$ cat src/rtl/alu_ex_mdu_pkg.sv
// Shared control encodings for the execute-stage ALU/MDU: operation codes,
// MDU sequencer states and divide-by-zero policy.
package alu_ex_mdu_pkg;

   typedef enum logic [4:0] {
      OP_ADDU  = 5'd0,
      OP_SUBU  = 5'd1,
      OP_AND   = 5'd2,
      OP_OR    = 5'd3,
      OP_XOR   = 5'd4,
      OP_NOR   = 5'd5,
      OP_SLT   = 5'd6,
      OP_SLTU  = 5'd7,
      OP_SLL   = 5'd8,
      OP_SRL   = 5'd9,
      OP_SRA   = 5'd10,
      OP_SLLV  = 5'd11,
      OP_SRLV  = 5'd12,
      OP_SRAV  = 5'd13,
      OP_BNE   = 5'd14,
      OP_MFHI  = 5'd15,
      OP_MFLO  = 5'd16,
      OP_MULT  = 5'd17,
      OP_MULTU = 5'd18,
      OP_DIV   = 5'd19,
      OP_DIVU  = 5'd20
   } alu_op_e;

   typedef enum logic [1:0] {
      ST_IDLE = 2'd0,
      ST_MUL  = 2'd1,
      ST_DIV  = 2'd2,
      ST_DONE = 2'd3
   } mdu_state_e;

   // Divide by zero: lo is filled with this bit, hi returns the dividend.
   localparam logic DIV0_LO_FILL = 1'b1;
   localparam logic DIV0_HI_IS_A = 1'b1;

endpackage

$ cat src/rtl/alu_mdu_iter.sv
// Iterative unsigned shift-add multiplier / restoring divider sharing one
// WIDTH-bit adder and one down-counter; operands are magnitudes.
module alu_mdu_iter #(
   parameter int WIDTH = 32
) (
   input  logic             clk,
   input  logic             rst_n,
   input  logic             start_i,
   input  logic             abort_i,
   input  logic             mode_div_i,
   input  logic [WIDTH-1:0] op_a_i,
   input  logic [WIDTH-1:0] op_b_i,
   output logic             done_o,
   output logic [WIDTH-1:0] hi_o,
   output logic [WIDTH-1:0] lo_o
);

   localparam int CW = $clog2(WIDTH + 1);
   localparam logic [CW-1:0] ITERS = CW'(WIDTH);

   logic [WIDTH-1:0] hi_q, hi_d, lo_q, lo_d, opb_q, opb_d;
   logic             div_q, div_d;
   logic [CW-1:0]    cnt_q, cnt_d;
   logic [WIDTH-1:0] add_x, add_y;
   logic             add_ci;
   logic [WIDTH:0]   add_s;
   logic             div_ge;

   // Divide reuses the adder as x + ~d + 1; carry out means no borrow.
   always_comb begin
      if (div_q) begin
         add_x  = {hi_q[WIDTH-2:0], lo_q[WIDTH-1]};
         add_y  = ~opb_q;
         add_ci = 1'b1;
      end else begin
         add_x  = hi_q;
         add_y  = lo_q[0] ? opb_q : '0;
         add_ci = 1'b0;
      end
   end

   assign add_s  = {1'b0, add_x} + {1'b0, add_y} + {{WIDTH{1'b0}}, add_ci};
   // A bit shifted out of the remainder top means the trial value already exceeds the divisor.
   assign div_ge = hi_q[WIDTH-1] | add_s[WIDTH];

   always_comb begin
      hi_d  = hi_q;
      lo_d  = lo_q;
      opb_d = opb_q;
      div_d = div_q;
      cnt_d = cnt_q;
      if (abort_i) begin
         cnt_d = '0;
      end else if (start_i) begin
         hi_d  = '0;
         lo_d  = op_a_i;
         opb_d = op_b_i;
         div_d = mode_div_i;
         cnt_d = ITERS;
      end else if (cnt_q != '0) begin
         cnt_d = cnt_q - 1'b1;
         if (div_q) begin
            hi_d = div_ge ? add_s[WIDTH-1:0] : add_x;
            lo_d = {lo_q[WIDTH-2:0], div_ge};
         end else begin
            {hi_d, lo_d} = {add_s, lo_q[WIDTH-1:1]};
         end
      end
   end

   always_ff @(posedge clk or negedge rst_n) begin
      if (!rst_n) begin
         hi_q  <= '0;
         lo_q  <= '0;
         opb_q <= '0;
         div_q <= 1'b0;
         cnt_q <= '0;
      end else begin
         hi_q  <= hi_d;
         lo_q  <= lo_d;
         opb_q <= opb_d;
         div_q <= div_d;
         cnt_q <= cnt_d;
      end
   end

   assign done_o = (cnt_q == CW'(1));
   assign hi_o   = hi_q;
   assign lo_o   = lo_q;

endmodule

$ cat src/rtl/alu_ex_mdu.sv
// Execute-stage ALU with single-cycle ops and an iterative multiply/divide
// unit that owns the architectural HI/LO registers.
//
// state   | meaning
// IDLE    | ready; single-cycle ops complete here
// MUL     | shift-add iterations in progress
// DIV     | restoring-divide iterations in progress
// DONE    | sign fix-up; hi/lo/result written on exit
module alu_ex_mdu #(
   parameter int WIDTH = 32,
   parameter int SHW   = $clog2(WIDTH)
) (
   input  logic             clk,
   input  logic             rst_n,
   input  logic             in_valid,
   output logic             in_ready,
   input  logic             flush,
   input  logic [4:0]       alu_op,
   input  logic [WIDTH-1:0] a,
   input  logic [WIDTH-1:0] b,
   input  logic [SHW-1:0]   shamt,
   input  logic [WIDTH-1:0] pc,
   input  logic [WIDTH-1:0] imm,
   output logic             out_valid,
   output logic [WIDTH-1:0] result,
   output logic             zero,
   output logic [WIDTH-1:0] br_target,
   output logic             busy,
   output logic [WIDTH-1:0] hi,
   output logic [WIDTH-1:0] lo
);

   import alu_ex_mdu_pkg::*;

   mdu_state_e       state_q, state_d;
   logic             op_is_mul, op_is_div, op_signed, accept, iter_start, iter_done;
   logic             a_neg, b_neg;
   logic [WIDTH-1:0] a_mag, b_mag, alu_res, it_hi, it_lo, fin_hi, fin_lo;
   logic [SHW-1:0]   sh_v;
   logic [2*WIDTH-1:0] prod;

   logic [WIDTH-1:0] result_q, result_d, br_q, br_d, hi_q, hi_d, lo_q, lo_d, a_q, a_d;
   logic             zero_q, zero_d, out_valid_q, out_valid_d;
   logic             neg_q, neg_d, rem_neg_q, rem_neg_d, div0_q, div0_d, mdu_div_q, mdu_div_d;

   assign op_is_mul  = (alu_op == OP_MULT) || (alu_op == OP_MULTU);
   assign op_is_div  = (alu_op == OP_DIV)  || (alu_op == OP_DIVU);
   assign op_signed  = (alu_op == OP_MULT) || (alu_op == OP_DIV);
   assign accept     = in_valid && in_ready && !flush;
   assign iter_start = accept && (op_is_mul || op_is_div);

   assign a_neg = op_signed && a[WIDTH-1];
   assign b_neg = op_signed && b[WIDTH-1];
   assign a_mag = a_neg ? (~a + 1'b1) : a;
   assign b_mag = b_neg ? (~b + 1'b1) : b;

   always_ff @(posedge clk or negedge rst_n) begin
      if (!rst_n) state_q <= ST_IDLE;
      else        state_q <= state_d;
   end

   always_comb begin
      state_d = state_q;
      case (state_q)
         ST_IDLE: begin
            if (accept && op_is_mul)      state_d = ST_MUL;
            else if (accept && op_is_div) state_d = ST_DIV;
         end
         ST_MUL, ST_DIV: begin
            if (flush)          state_d = ST_IDLE;
            else if (iter_done) state_d = ST_DONE;
         end
         default: state_d = ST_IDLE;
      endcase
   end

   always_comb begin
      in_ready = (state_q == ST_IDLE);
      busy     = (state_q != ST_IDLE);
   end

   alu_mdu_iter #(.WIDTH(WIDTH)) u_iter (
      .clk        (clk),
      .rst_n      (rst_n),
      .start_i    (iter_start),
      .abort_i    (flush),
      .mode_div_i (op_is_div),
      .op_a_i     (a_mag),
      .op_b_i     (b_mag),
      .done_o     (iter_done),
      .hi_o       (it_hi),
      .lo_o       (it_lo)
   );

   assign sh_v = a[SHW-1:0];

   always_comb begin
      alu_res = '0;
      case (alu_op)
         OP_ADDU: alu_res = a + b;
         OP_SUBU: alu_res = a - b;
         OP_AND:  alu_res = a & b;
         OP_OR:   alu_res = a | b;
         OP_XOR:  alu_res = a ^ b;
         OP_NOR:  alu_res = ~(a | b);
         OP_SLT:  alu_res[0] = $signed(a) < $signed(b);
         OP_SLTU: alu_res[0] = a < b;
         OP_SLL:  alu_res = b << shamt;
         OP_SRL:  alu_res = b >> shamt;
         OP_SRA:  alu_res = $signed(b) >>> shamt;
         OP_SLLV: alu_res = b << sh_v;
         OP_SRLV: alu_res = b >> sh_v;
         OP_SRAV: alu_res = $signed(b) >>> sh_v;
         OP_BNE:  alu_res[0] = (a != b);
         OP_MFHI: alu_res = hi_q;
         OP_MFLO: alu_res = lo_q;
         default: alu_res = '0;
      endcase
   end

   // Iterator works on magnitudes; signs are restored here during DONE.
   always_comb begin
      prod = neg_q ? -{it_hi, it_lo} : {it_hi, it_lo};
      if (!mdu_div_q) begin
         {fin_hi, fin_lo} = prod;
      end else if (div0_q) begin
         fin_lo = {WIDTH{DIV0_LO_FILL}};
         fin_hi = DIV0_HI_IS_A ? a_q : '0;
      end else begin
         fin_lo = neg_q     ? -it_lo : it_lo;
         fin_hi = rem_neg_q ? -it_hi : it_hi;
      end
   end

   always_comb begin
      result_d    = result_q;
      zero_d      = zero_q;
      br_d        = br_q;
      hi_d        = hi_q;
      lo_d        = lo_q;
      a_d         = a_q;
      neg_d       = neg_q;
      rem_neg_d   = rem_neg_q;
      div0_d      = div0_q;
      mdu_div_d   = mdu_div_q;
      out_valid_d = 1'b0;
      if (accept) begin
         br_d = pc + (imm << 2);
         if (op_is_mul || op_is_div) begin
            a_d       = a;
            neg_d     = a_neg ^ b_neg;
            rem_neg_d = a_neg;
            div0_d    = (b == '0);
            mdu_div_d = op_is_div;
         end else begin
            result_d    = alu_res;
            zero_d      = (alu_res == '0);
            out_valid_d = 1'b1;
         end
      end
      if (state_q == ST_DONE && !flush) begin
         hi_d        = fin_hi;
         lo_d        = fin_lo;
         result_d    = fin_lo;
         zero_d      = (fin_lo == '0);
         out_valid_d = 1'b1;
      end
   end

   always_ff @(posedge clk or negedge rst_n) begin
      if (!rst_n) begin
         result_q    <= '0;
         zero_q      <= 1'b0;
         br_q        <= '0;
         hi_q        <= '0;
         lo_q        <= '0;
         a_q         <= '0;
         neg_q       <= 1'b0;
         rem_neg_q   <= 1'b0;
         div0_q      <= 1'b0;
         mdu_div_q   <= 1'b0;
         out_valid_q <= 1'b0;
      end else begin
         result_q    <= result_d;
         zero_q      <= zero_d;
         br_q        <= br_d;
         hi_q        <= hi_d;
         lo_q        <= lo_d;
         a_q         <= a_d;
         neg_q       <= neg_d;
         rem_neg_q   <= rem_neg_d;
         div0_q      <= div0_d;
         mdu_div_q   <= mdu_div_d;
         out_valid_q <= out_valid_d;
      end
   end

   assign out_valid = out_valid_q;
   assign result    = result_q;
   assign zero      = zero_q;
   assign br_target = br_q;
   assign hi        = hi_q;
   assign lo        = lo_q;

endmodule

$ cat config.mk
export PLATFORM = asap7
export DESIGN_NAME = alu_ex_mdu
export DESIGN_NICKNAME = d
export VERILOG_FILES = /design/src/rtl/alu_ex_mdu_pkg.sv /design/src/rtl/alu_mdu_iter.sv /design/src/rtl/alu_ex_mdu.sv
export SDC_FILE = /design/constraint.sdc
export NUM_CORES = 2
export LEC_CHECK = 0
export ABC_AREA = 1
export BUFFER_PORTS_ARGS = -buffer_cell BUFx2_ASAP7_75t_R
export CORE_MARGIN = 1
export CORE_UTILIZATION = 33
export CORNER = WC
export DETAILED_ROUTE_END_ITERATION = 12
export GPL_ROUTABILITY_DRIVEN = 0
export GPL_TIMING_DRIVEN = 0
export PLACE_DENSITY_LB_ADDON = 0.08
export REMOVE_ABC_BUFFERS = 1
export SYNTH_ARGS = -nofsm -noshare
export SYNTH_HDL_FRONTEND = slang
export SYNTH_SLANG_ARGS = --single-unit
$ cat constraint.sdc
# times in ps, capacitances in fF
create_clock -name clk -period 1180 [get_ports clk]
set_input_delay 0 -clock clk [delete_from_list [all_inputs] [get_ports clk]]
set_output_delay 0 -clock clk [all_outputs]
set_load 2 [all_outputs]
==> impl_results.rst <==
.. list-table::
   :header-rows: 1

   * - Metric
     - Value
   * - Count of cells along the worst hold path
     - 4
   * - Transition at the pin with the smallest max-transition slack
     - 292 ps
   * - Total global routing overflow
     - 0
   * - Area growth, synth to finish
     - 11.9%
   * - Number of instances in the synthesized netlist
     - 5850
   * - DIE AREA
     - 0.00209 mm2
   * - Antenna viol nets, final
     - 0
   * - Detailed Routing Iterations Pass 1
     - 4
   * - CP Max Fanout
     - 21
   * - Chip height
     - 45.7 um
   * - Number of pins exceeding their max-slew limit in the final report
     - 0
   * - Clock buffer depth
     - 3
   * - Number of CTS-inserted buffers
     - 22
   * - Number of standard cells in the final layout excluding fillers
     - 6833
   * - Crit path DAT
     - 1218 ps
   * - Post-route minimum period
     - 1139 ps
   * - H-tree level count
     - 1
   * - Post-detail-place hpwl
     - 21500 um
   * - Maximum capacitance violations
     - 0
   * - Count of input and output buffers
     - 271
   * - Worst Setup End Kind
     - flop
   * - Register bit total from synthesis
     - 270
   * - WL final
     - 26000 um
   * - Mean cell area of the mapped netlist
     - 0.108 um2
   * - Switching power
     - 1.06 mW
   * - Hold wc startpoint
     - in_valid
   * - Power density normalized to cell area
     - 3170 mW/mm2
   * - End point of the worst hold path
     - br_target[7]
   * - Wire length of the first global-routing pass
     - 35000 um
   * - Clock root buffer
     - BUFx16f_ASAP7_75t_R
   * - Portion of total power attributed to combinational logic
     - 68.4%
   * - Final non-filler cell area
     - 707 um2
   * - Global-route total usage across every layer
     - 14.3%
   * - Most common cell after layout, fill and taps aside
     - NAND2x1_ASAP7_75t_R
   * - Async SR Flop Fraction
     - 100%
   * - Placed insts
     - 6584
   * - CTS tree
     - done
   * - Clock slew at the register clock pins of the worst setup and hold paths
     - 22 ps
   * - Type of origin of the critical path
     - flop
   * - Initial core utilization
     - 33.2%
   * - WP data required
     - 1260 ps
   * - Leakage power of the design
     - 7870 nW
   * - Core footprint
     - 0.00190 mm2
   * - Number of global-route vias before repair
     - 47233
   * - Fmax achieved
     - 878 MHz
   * - # diodes
     - 0
   * - Setup slack of the worst register-to-register path
     - 41 ps
   * - Relative contribution of sequential cells to total power
     - 19.9%
   * - Fraction of layout instances using a drive strength above 1
     - 24.4%
   * - Total power
     - 2.24 mW
   * - Sequential element share of the synthesized area
     - 16.2%
   * - Total via count in the routed design
     - 56817
   * - Launch instance of the worst register-to-register path
     - state_q[0]
   * - Net count of the finished layout
     - 6566
   * - Distinct cell type count of the synthesized netlist
     - 47
   * - Switching Fraction
     - 47.4%
   * - Endpoint of the worst-slack reg-to-reg timing path
     - u_iter.lo_o[10]
   * - Depth of the most critical reg-to-reg path
     - 20
   * - Layout Skew
     - 13.3 ps
   * - Type of the worst setup path
     - flop to flop
   * - Result of the run
     - complete, no violations
   * - Leading cell types in the layout, fill and taps excluded
     - NAND2x1_ASAP7_75t_R, INVx1_ASAP7_75t_R, AO21x1_ASAP7_75t_R
   * - Setup TNS after final layout
     - 0 ps
   * - Netlist area before placement
     - 631 um2
   * - Period utilization
     - 96.5%
   * - Cell Rows
     - 161
   * - DRC Markers
     - 0
   * - Hold crit path type
     - input pin to flop
   * - Internal portion of total power
     - 1.17 mW
   * - Number of I/O pins
     - 274
   * - RSZ-0062 raised after global routing
     - no
   * - Placement Cell Area
     - 678 um2
   * - Horiz. Die Dim
     - 45.7 um
   * - Highest ir drop seen on vdd
     - 2770 uV
   * - Sink Count
     - 270
   * - Number of failing setup endpoints in the final timing report
     - 0
   * - Iter 0 DRT Violations
     - 803
   * - Most instantiated flip-flop cell in the synthesis netlist
     - DFFASRHQNx1_ASAP7_75t_R
   * - Relative slew slack
     - 8.78%
   * - Proportion of power drawn by the clock network
     - 11.7%
   * - Post-detailed-route via-to-cell ratio
     - 8.32
   * - Hold violation count in the final report
     - 0
   * - Worst-Skew Late Latency
     - 120 ps
   * - Pin count of the biggest net entering global routing
     - 63
   * - Detail-routed net length per standard cell
     - 3.81 um
   * - Number of synthesis warnings
     - 1
-- power groups by stage --
stage	Combinational (mW)	Sequential (mW)	Clock (mW)
3_5_place_dp	1.51	0.449	0
5_1_grt	1.60	0.453	0.272
6_report	1.53	0.446	0.261
2_1_floorplan	1.22	0.447	0
3_3_place_gp	1.44	0.470	0
4_1_cts	1.53	0.445	0.264
-- cells in the mapped netlist, types with 4 or more instances --
cell type                instances  area [um2]
INVx2_ASAP7_75t_R               13       0.758
AO22x1_ASAP7_75t_R              10        1.31
AO21x1_ASAP7_75t_R             646        56.5
OR2x2_ASAP7_75t_R               30        2.62
AO32x1_ASAP7_75t_R               6       0.700
AOI22x1_ASAP7_75t_R             64        9.33
BUFx3_ASAP7_75t_R               36        3.15
BUFx4_ASAP7_75t_R                7       0.714
AO221x1_ASAP7_75t_R             31        4.52
AOI221x1_ASAP7_75t_R             4       0.816
MAJx2_ASAP7_75t_R               25        3.28
XOR2x2_ASAP7_75t_R             147        23.6
INVx1_ASAP7_75t_R              723        31.6
DFFASRHQNx1_ASAP7_75t_R        270         102
AND5x1_ASAP7_75t_R              10        1.17
OR3x1_ASAP7_75t_R               52        4.55
AOI21x1_ASAP7_75t_R            517        60.3
XNOR2x2_ASAP7_75t_R             44        7.06
NOR2x1_ASAP7_75t_R             581        50.8
AOI211x1_ASAP7_75t_R            14        2.45
AND2x2_ASAP7_75t_R             346        30.3
BUFx4f_ASAP7_75t_R               7       0.816
NAND3x1_ASAP7_75t_R             99        15.9
OAI22x1_ASAP7_75t_R             25        3.65
BUFx2_ASAP7_75t_R              291        21.2
XNOR2x1_ASAP7_75t_R              4       0.700
AND4x1_ASAP7_75t_R              24        2.45
OAI21x1_ASAP7_75t_R            576        67.2
OA21x2_ASAP7_75t_R             231        23.6
AND3x1_ASAP7_75t_R             137        12.0
OA211x2_ASAP7_75t_R             10        1.17
FAx1_ASAP7_75t_R                 9        1.84
OR5x1_ASAP7_75t_R                4       0.467
OR4x1_ASAP7_75t_R                4       0.408
NOR3x1_ASAP7_75t_R              63        10.1
NOR2x2_ASAP7_75t_R              13        1.90
OA22x2_ASAP7_75t_R              18        2.62
NAND2x1_ASAP7_75t_R            738        64.6
BUFx6f_ASAP7_75t_R               7        1.02
-- area by class of cell --
type                       count  area [um2]
timing repair buffer         619        65.6
clock buffer                  31        10.8
sequential                   270         102
multi-input combinational   4492         470
clock inverter                 8        1.46
inverter                     740        33.3
tie                          270        11.8
fill                       10277        1190
tap                          403        11.8
-- cell families after synthesis --
| family | synth area share [%] |
|---|---|
| other | 0.00693 |
| AND/OR/NAND/NOR | 31.5 |
| flip-flops | 16.2 |
| XOR/XNOR | 4.96 |
| AO/OA/AOI/OAI | 37.1 |
| adder cells (fa/ha/maj) | 0.811 |
| buffers and inverters | 9.44 |
-- metal layers --
metal / GRT usage [%] / wire length (um) / vias up
M1: - / - / 20166
M2: 33.7 / 10200 / 32963
M3: 29.3 / 12500 / 3340
M4: 4.12 / 2520 / 342
M5: 2.60 / 718 / 4
M6: 0 / 3 / 2
M7: 0.0499 / 10 / -
-- how the worst max path moves through the flow --
stage	startpoint	end	slack [ps]	cells past startpoint
after floorplan	u_iter.div_q	u_iter.hi_o[10]	-1537	15
after global placement	state_q[1]	u_iter.hi_o[17]	-2489	10
after detailed placement	u_iter.div_q	u_iter.hi_o[1]	-5	23
after CTS	u_iter.div_q	u_iter.hi_o[7]	0.1	23
after global routing	u_iter.div_q	u_iter.hi_o[7]	5	23
final	state_q[0]	u_iter.lo_o[10]	41	20
-- what timing repair did --
| action | 4_1_cts | 5_1_grt |
|---|---|---|
| cloned | 0 | 1 |
| hold buffers | 202 | 0 |
| endpoints found under the hold margin | 298 | 0 |
| pin swaps | 0 | 1 |
| setup endpoints to repair | 16 | 32 |
| setup buffers | 0 | 3 |
-- sequential cells by signal, indices dropped and copies added, names as in the netlist --
register      flops
a_q              32
br_target        32
div0_q            1
hi               32
lo               32
neg_q             1
out_valid         1
rem_neg_q         1
result           32
state_q           2
u_iter.cnt_q      6
u_iter.div_q      1
u_iter.hi_o      32
u_iter.lo_o      32
u_iter.opb_q     32
zero              1
-- metrics by stage --
stage | worst slack (ps) | hold WS [ps] | utilization, %
after floorplan | -1537 | -28.2 | -
after global placement | -2489 | 36.2 | 34.1
after detailed placement | -5.18 | 26.7 | 35.7
after CTS | 0.125 | 0.108 | 37.1
after global routing | 5.39 | 11.5 | 37.2
final | 41.4 | 17.6 | 37.2
-- critical path, cell delays in order, from the launching register on --
cell	delay, ps
DFFASRHQNx1_ASAP7_75t_R	108
AND2x2_ASAP7_75t_R	52
AND3x1_ASAP7_75t_R	53
BUFx6f_ASAP7_75t_R	49
BUFx6f_ASAP7_75t_R	37
BUFx6f_ASAP7_75t_R	35
BUFx6f_ASAP7_75t_R	35
BUFx6f_ASAP7_75t_R	35
BUFx6f_ASAP7_75t_R	35
INVx2_ASAP7_75t_R	34
BUFx12_ASAP7_75t_R	51
AO21x2_ASAP7_75t_R	60
BUFx2_ASAP7_75t_R	67
BUFx12f_ASAP7_75t_R	45
BUFx12_ASAP7_75t_R	48
AND2x2_ASAP7_75t_R	55
BUFx10_ASAP7_75t_R	50
INVx3_ASAP7_75t_R	36
BUFx12f_ASAP7_75t_R	47
OA211x2_ASAP7_75t_R	73
AOI22x1_ASAP7_75t_R	22
No activity file was read; power rests on OpenSTA's default activity.
